==> src/rtl/ulpi_io_reg.sv <==
// ulpi_io_reg: registered ULPI pad stage between the PHY pins and the link layer.
// Synchronises dir/nxt/data through IN_STAGES flops, flags turnaround cycles,
// classifies RX CMD vs RX data bytes, registers the TX path, releases the bus
// combinationally on raw dir, and drives a counted PHY reset pulse.
// Optional feature: define ULPI_IO_ABORT_DETECT_EN to build the TX abort state
// machine (tx_abort pulse and forced idle of the transmit byte after an abort).
module ulpi_io_reg #(
  parameter int DATA_W     = 8,
  parameter int IN_STAGES  = 1,   // 1 or 2
  parameter int RST_CYCLES = 64   // >= 1
) (
  input  logic              clk,
  input  logic              rst_n,
  input  logic              pad_dir_i,
  input  logic              pad_nxt_i,
  input  logic [DATA_W-1:0] pad_data_i,
  output logic [DATA_W-1:0] pad_data_o,
  output logic              pad_data_oe,
  output logic              pad_stp_o,
  output logic              pad_rst_o,
  input  logic              phy_rst_req,
  output logic              phy_rst_busy,
  output logic              rx_dir,
  output logic              rx_nxt,
  output logic [DATA_W-1:0] rx_data,
  output logic              rx_turn,
  output logic              rx_cmd_valid,
  output logic              rx_data_valid,
  input  logic [DATA_W-1:0] tx_data,
  input  logic              tx_stp,
  output logic              tx_abort
);

  // Counter only needs to hold the value RST_CYCLES.
  localparam int CNT_W = $clog2(RST_CYCLES + 1);

  logic [IN_STAGES-1:0] r_dir_pipe;
  logic [IN_STAGES-1:0] r_nxt_pipe;
  logic [DATA_W-1:0]    r_data_pipe [IN_STAGES];
  logic                 r_dir_s_d;
  logic [CNT_W-1:0]     r_rst_cnt;
  logic [DATA_W-1:0]    r_pad_data_o;
  logic                 r_pad_stp_o;

  logic                 w_dir_1;
  logic                 w_dir_s;
  logic                 w_nxt_s;
  logic [DATA_W-1:0]    w_data_s;
  logic                 w_busy;
  logic                 w_turn;
  logic                 w_forced_idle;
  logic                 w_tx_abort;

  assign w_dir_1  = r_dir_pipe[0];
  assign w_dir_s  = r_dir_pipe[IN_STAGES-1];
  assign w_nxt_s  = r_nxt_pipe[IN_STAGES-1];
  assign w_data_s = r_data_pipe[IN_STAGES-1];
  assign w_busy   = (r_rst_cnt != '0);
  assign w_turn   = w_dir_s ^ r_dir_s_d;

  // Input synchroniser: stage 0 samples the pads, later stages shift along.
  // NOTE: the data pipe is a small array but is still reset, so rx_data is
  // defined from the first cycle instead of carrying X into the link logic.
  always_ff @(posedge clk or negedge rst_n) begin
    if (!rst_n) begin
      r_dir_pipe <= '0;
      r_nxt_pipe <= '0;
      for (int i = 0; i < IN_STAGES; i++) r_data_pipe[i] <= '0;
      r_dir_s_d  <= 1'b0;
    end else begin
      // NOTE: non-blocking assignments let every stage sample its neighbour's
      // old value, which is what makes this a shift register.
      r_dir_pipe[0]  <= pad_dir_i;
      r_nxt_pipe[0]  <= pad_nxt_i;
      r_data_pipe[0] <= pad_data_i;
      for (int i = 1; i < IN_STAGES; i++) begin
        r_dir_pipe[i]  <= r_dir_pipe[i-1];
        r_nxt_pipe[i]  <= r_nxt_pipe[i-1];
        r_data_pipe[i] <= r_data_pipe[i-1];
      end
      r_dir_s_d <= w_dir_s;
    end
  end

  // PHY reset down-counter: a request (re)loads it, otherwise it runs to zero.
  always_ff @(posedge clk or negedge rst_n) begin
    if (!rst_n) begin
      r_rst_cnt <= CNT_W'(RST_CYCLES);
    end else if (phy_rst_req) begin
      r_rst_cnt <= CNT_W'(RST_CYCLES);
    end else if (w_busy) begin
      r_rst_cnt <= r_rst_cnt - CNT_W'(1);
    end
  end

`ifdef ULPI_IO_ABORT_DETECT_EN
  typedef enum logic [1:0] {
    TX_IDLE    = 2'd0,
    TX_ACTIVE  = 2'd1,
    TX_ABORTED = 2'd2
  } tx_state_t;

  tx_state_t r_tx_state;
  tx_state_t w_tx_next;
  logic      w_dir_rise;

  assign w_dir_rise    = w_dir_s & ~r_dir_s_d;
  assign w_forced_idle = (r_tx_state == TX_ABORTED);

  // TX state register.
  always_ff @(posedge clk or negedge rst_n) begin
    if (!rst_n) r_tx_state <= TX_IDLE;
    else        r_tx_state <= w_tx_next;
  end

  // TX next state and abort pulse; an abort outranks a same-cycle stop.
  // NOTE: both outputs get a default first so no path leaves them unassigned,
  // which would otherwise infer a latch.
  always_comb begin
    w_tx_next  = r_tx_state;
    w_tx_abort = 1'b0;
    if (w_busy) begin
      w_tx_next = TX_IDLE;
    end else begin
      unique case (r_tx_state)
        TX_IDLE: begin
          if (tx_data != '0 && !w_dir_s) w_tx_next = TX_ACTIVE;
        end
        TX_ACTIVE: begin
          if (w_dir_rise) begin
            w_tx_next  = TX_ABORTED;
            w_tx_abort = 1'b1;
          end else if (tx_stp) begin
            w_tx_next = TX_IDLE;
          end
        end
        TX_ABORTED: begin
          if (!w_dir_s && tx_data == '0) w_tx_next = TX_IDLE;
        end
        default: w_tx_next = TX_IDLE;
      endcase
    end
  end
`else
  // Without abort detection the link is trusted to idle by itself.
  assign w_forced_idle = 1'b0;
  assign w_tx_abort    = 1'b0;
`endif

  // Registered transmit path; the byte is zeroed whenever the PHY owns the bus.
  always_ff @(posedge clk or negedge rst_n) begin
    if (!rst_n) begin
      r_pad_data_o <= '0;
      r_pad_stp_o  <= 1'b0;
    end else begin
      r_pad_data_o <= (w_dir_s | w_forced_idle) ? '0 : tx_data;
      r_pad_stp_o  <= tx_stp & ~w_dir_s;
    end
  end

  assign pad_data_o    = r_pad_data_o;
  assign pad_stp_o     = r_pad_stp_o;
  assign pad_rst_o     = w_busy;
  assign phy_rst_busy  = w_busy;
  assign tx_abort      = w_tx_abort;

  assign rx_dir        = w_dir_s;
  assign rx_nxt        = w_nxt_s;
  assign rx_data       = w_data_s;
  assign rx_turn       = w_turn;
  assign rx_cmd_valid  = w_dir_s & ~w_nxt_s & ~w_turn & ~w_busy;
  assign rx_data_valid = w_dir_s &  w_nxt_s & ~w_turn & ~w_busy;

  // Release is immediate on raw dir; re-drive waits until the synchronised
  // turnaround cycle (dir_s differing from dir_s_d) has also gone by, giving
  // IN_STAGES+1 cycles from dir falling to the link driving again.
  assign pad_data_oe = ~pad_dir_i & ~w_dir_1 & ~w_dir_s & ~r_dir_s_d & ~w_busy;

endmodule

==> config.mk <==
export PLATFORM = asap7
export DESIGN_NAME = ulpi_io_reg
export DESIGN_NICKNAME = d
export VERILOG_FILES = /design/src/rtl/ulpi_io_reg.sv
export SDC_FILE = /design/constraint.sdc
export NUM_CORES = 1
export LEC_CHECK = 0
export ABC_AREA = 1
export ABC_CLOCK_PERIOD_IN_PS = 190
export BUFFER_PORTS_ARGS = -buffer_cell BUFx2_ASAP7_75t_R
export CORE_MARGIN = 1
export CORE_UTILIZATION = 49
export CORNER = BC
export DETAILED_ROUTE_END_ITERATION = 16
export GPL_ROUTABILITY_DRIVEN = 1
export GPL_TIMING_DRIVEN = 1
export MAX_ROUTING_LAYER = M5
export PLACE_DENSITY = 0.76
export SYNTH_ARGS = -nofsm -noshare
export SYNTH_HDL_FRONTEND = slang
export SYNTH_SLANG_ARGS = --single-unit
==> constraint.sdc <==
# times in ps, capacitances in fF
create_clock -name clk -period 190 [get_ports clk]
set_input_delay 9.5 -clock clk [delete_from_list [all_inputs] [get_ports clk]]
set_output_delay 9.5 -clock clk [all_outputs]
set_load 1 [all_outputs]
* Yosys cells after proc, flatten, opt, wreduce, memory -nomap -nowiden *
Index checks and enable logic that the tools add are counted.

word-level totals
  register bits after elaboration = 27
  latch bits = 0
  RAM bits = 0
  memory bits (read-only) = 0
  input port bits = 22
  memories = 0

operators by class
  add/sub/neg operators = 1
  $mul = 0
  div/mod/pow operators = 0
  $lt $le $gt $ge = 0
  equal/unequal tests = 0
  shift-type cells = 0
  mux-type cells = 3
  bitwise operators = 18
  reductions and logical operators = 2

operator list
  kind                                                                 count
  7-bit 2-to-1 mux                                                     2
  1-bit AND                                                            11
  8-bit 2-to-1 mux                                                     1
  7-bit nonzero test                                                   1
  7-bit by 1-bit subtractor with 7-bit output (second input constant)  1
  1-bit inverter                                                       6
  2-bit nonzero test                                                   1
  1-bit XOR                                                            1

* Longest topological paths before layout *
  word-level depth = 5
  mapped depth = 6

* Worst setup path before layout *
OpenSTA, ideal clock, no wires.

  path type = reg-to-reg
  start = register r_rst_cnt[0]
  end = register r_rst_cnt[0]
  arrival = 133.1 ps
  required time = 175.2 ps
  slack = 42.1 ps
  cell stages (with the launch flop) = 5
  buffers on the path = 0
  clock period less this slack = 147.9 ps
  cells stage by stage = DFFASRHQNx1 -> NAND2x2 -> NOR2x2 -> NAND2x2 -> AND3x2

on the way
  longest elaborated chain between the ends = 3

RTL lines
  item                                         RTL line  RTL
  start, declared                              41        logic [CNT_W-1:0] r_rst_cnt;
  start signal, assigned                       88        r_rst_cnt <= CNT_W'(RST_CYCLES);
  start signal, assigned                       90        r_rst_cnt <= CNT_W'(RST_CYCLES);
  start signal, assigned                       92        r_rst_cnt <= r_rst_cnt - CNT_W'(1);
  7-bit by 1-bit subtractor with 7-bit output  92
  7-bit 2-to-1 mux                             91        end else if (w_busy) begin
  7-bit 2-to-1 mux                             89        end else if (phy_rst_req) begin

Parallel ways exist; a longest one is shown, timed or not. The select of a mux whose other input is x is not followed.
A chain may end at the register's enable or synchronous reset.

* Worst setup path after layout *
  start = register r_rst_cnt[1]
  end = output port rx_data_valid

on the way
  longest elaborated chain between the ends = 3

RTL lines
  item                RTL line  RTL
  7-bit nonzero test  58        assign w_busy = (r_rst_cnt != '0);
  1-bit inverter      172       assign rx_data_valid = w_dir_s & w_nxt_s & ~w_turn & ~w_busy;
  1-bit AND           172
  end, declared       28        output logic rx_data_valid,

No other way between the ends.

==> impl_metrics.yaml <==
finish:
  seq_area_um2: 10.2
  n_antenna_cell: 0
  stdcell_area_um2: 27.2
  layout_common_cells: "BUFx2, DFFASRHQNx1, TIEHIx1"
  multi_input_area_um2: 5.09
  final_common_cell: "BUFx2"
  nets: 258
  fillers: 123
  drive_gt1_frac: 0.587
  area_growth_pct: 62.8
detailed_routing:
  m2_length_um: 97
  vias: 1289
  drtPass1Iterations: 3
  m4WireLength_um: 30
  wirelength_um: 329
  viasPerCell: 4.65
  routedWlPerCell_um: 1.19
  drt_iter0_markers: 17
  drc: 0
  ant_nets: 0
  wl_m3_um: 178
min_path:
  min_path_type: "input port to flop"
  holdPathEnd: "rx_data[2]"
  hold_start: "pad_data_i[2]"
  hold_depth: 4
sta:
  setup_tns_ps: 0
  period_minus_slack_ps: 179
  finalHoldViolations: 0
  rsz0062_at_grt: "no"
  setup_viol: 0
  max_freq_mhz: 5570
  max_slew.worst_pin.slew_ps: 83.9
  skew_ps: 2.90
  drv_slew: 0
  fin_crit_sh: 0.944
  max-slew-margin-rel: 0.738
worst_setup_path:
  slowest_stage: "DFFASRHQNx1"
  crit_arrival_ps: 170
  reg2reg_to: "r_rst_cnt[5]"
  worst-r2r-cell-count: 6
  cp_slowest_stage_delay_ps: 54
  critPathMaxFanout: 5
  worst_ep_required_time_ps: 181
  end_kind: "primary output"
  crit_chain: "NAND2x2, NOR2x2, NAND3x2, NOR3x1, BUFx2"
  r2r_setup_slack_ps: 30
  timing.rr.start: "r_rst_cnt[1]"
  startpoint_type: "flop"
  worst-setup-path-type: "flop to primary output"
power:
  max-vdd-ir-drop_uv: 13700
  powerDensity_nw_per_um2: 20100
  leakage_nw: 12.9
  finalPower_w: 0.000545
floorplanning:
  initial_core_util: 0.509
  num_rows: 21
  dieHeight_um: 7.83
  die_x_um: 7.83
  core_area_um2: 32.8
  num_io_pins: 48
  die_area_um2: 61.4
grt:
  track_usage: 0.0925
  grtUsagem3: 0.168
  top_usage_layer: "M3"
  m4_usage: 0.0313
  grt_pass1_wl_um: 547
  grt_util_m2: 0.116
  grt_pass1_vias: 1350
  grt_overflow: 0
  grt_max_degree: 27
clocking:
  numCtsBuffers: 3
  cts_root_buf: "BUFx2"
  clk_pin_slew_ps: 31
  cts_sinks: 27
  clk_path_buf_depth: 2
  cts_tree: "done"
  htreeDepth: 1
  post_cts_resized: 0
  clk_latency_ps: 36
place:
  dpl_cell_area_um2: 22.3
  dp_hpwl_um: 214
  place.gp.congestion: 0.535
  port_buffers: 46
yosys:
  ys_seq_area_frac: 0.614
  avgSynthCellArea_um2: 0.168
  yosysUniqueCellTypes: 22
  synth_seq_cells: 27
  postSynthCellCount: 99
  yosysWarnings: 1
  ys_top_cells_by_area: "DFFASRHQNx1, INVx1, AND2x2, NAND2x2, NOR2x2"
  synth_top_cell_area_share: 0.614
  synth.largest_area_cell: "DFFASRHQNx1"
  synth_area_um2: 16.7
status:
  status: "completed"
flow_run:
  cap_viol_max_count: 0
[worst max path at each step]
stage | startpoint | endpoint | slack (ps) | cells after the start
2_1_floorplan | r_rst_cnt[0] | r_rst_cnt[0] | 42 | 4
4_1_cts | r_rst_cnt[4] | rx_data_valid | 5 | 4
6_report | r_rst_cnt[1] | rx_data_valid | 11 | 5
3_5_place_dp | r_rst_cnt[0] | rx_data_valid | 34 | 5
5_1_grt | r_rst_cnt[1] | rx_data_valid | 0.9 | 5
3_3_place_gp | r_rst_cnt[0] | rx_cmd_valid | 37 | 5
[cells in the mapped netlist]
| cell | n |
|---|---|
| DFFASRHQNx1 | 27 |
| INVx1 | 24 |
| AND2x2 | 10 |
| NAND2x2 | 4 |
| NOR2x1 | 4 |
| NOR2x2 | 4 |
| BUFx2 | 3 |
| NAND2x1 | 3 |
| AND3x1 | 2 |
| AND3x2 | 2 |
| NAND3x1 | 2 |
| NOR3x1 | 2 |
| OAI21x1 | 2 |
| XOR2x2 | 2 |
| AO21x1 | 1 |
| AOI21x1 | 1 |
| NAND3x2 | 1 |
| OR2x4 | 1 |
| OR3x1 | 1 |
| TIEHIx1 | 1 |
| TIELOx1 | 1 |
| XNOR2x2 | 1 |
[cell families after synthesis]
logic type	synth area share
AO/OA/AOI/OAI	0.0262
XOR/XNOR	0.0288
buffers and inverters	0.0760
flip-flops	0.614
other	0.00524
AND/OR/NAND/NOR	0.250
[worst max-delay path, delay by kind of cell, from the launching register on]
kind / cells / cell delay, ps
flip-flops: 1 / 54
AND/OR/NAND/NOR: 4 / 62
buffers and inverters: 1 / 16
[final cells by class]
type,count,area share
Sequential cell,27,0.377
Tie cell,28,0.0451
Multi-Input combinational cell,43,0.187
Clock buffer,4,0.0107
Timing Repair Buffer,109,0.296
Tap cell,42,0.0451
Inverter,24,0.0386
[sequential cells by signal, summed over array words and instances, names as in the netlist]
register	cells
r_rst_cnt	7
r_dir_s_d	1
pad_data_o	8
rx_data	8
rx_nxt	1
rx_dir	1
pad_stp_o	1
[power breakdown]
group | internal, W | switching (W) | total (W)
logic | 0.000117 | 0.000117 | 0.000234
clock network | 0.0000284 | 0.0000602 | 0.0000885
registers | 0.000198 | 0.0000244 | 0.000222
total | 0.000343 | 0.000202 | 0.000545
[repair_timing]
item	in CTS	in global routing
setup buffers	4	2
setup endpoints to repair	5	3
endpoints found under the hold margin	49	0
hold buffers	56	0
pin swaps	1	0
[per-layer routing]
layer,share of wire,vias up
M7,0,-
M6,0,0
M5,0.070,0
M4,0.091,33
M3,0.54,77
M2,0.29,655
M1,-,524
[through the flow]
stage,utilization,hold WS [ps],setup WS [ps],std cells
2_1_floorplan,-,-16.3,42.1,125
3_3_place_gp,0.680,10.6,36.9,211
3_5_place_dp,0.680,10.6,33.9,211
4_1_cts,0.824,3.51,5.44,275
5_1_grt,0.829,1.18,0.931,277
6_report,0.829,4.07,10.6,277
Power figures use the tool's default switching activity.
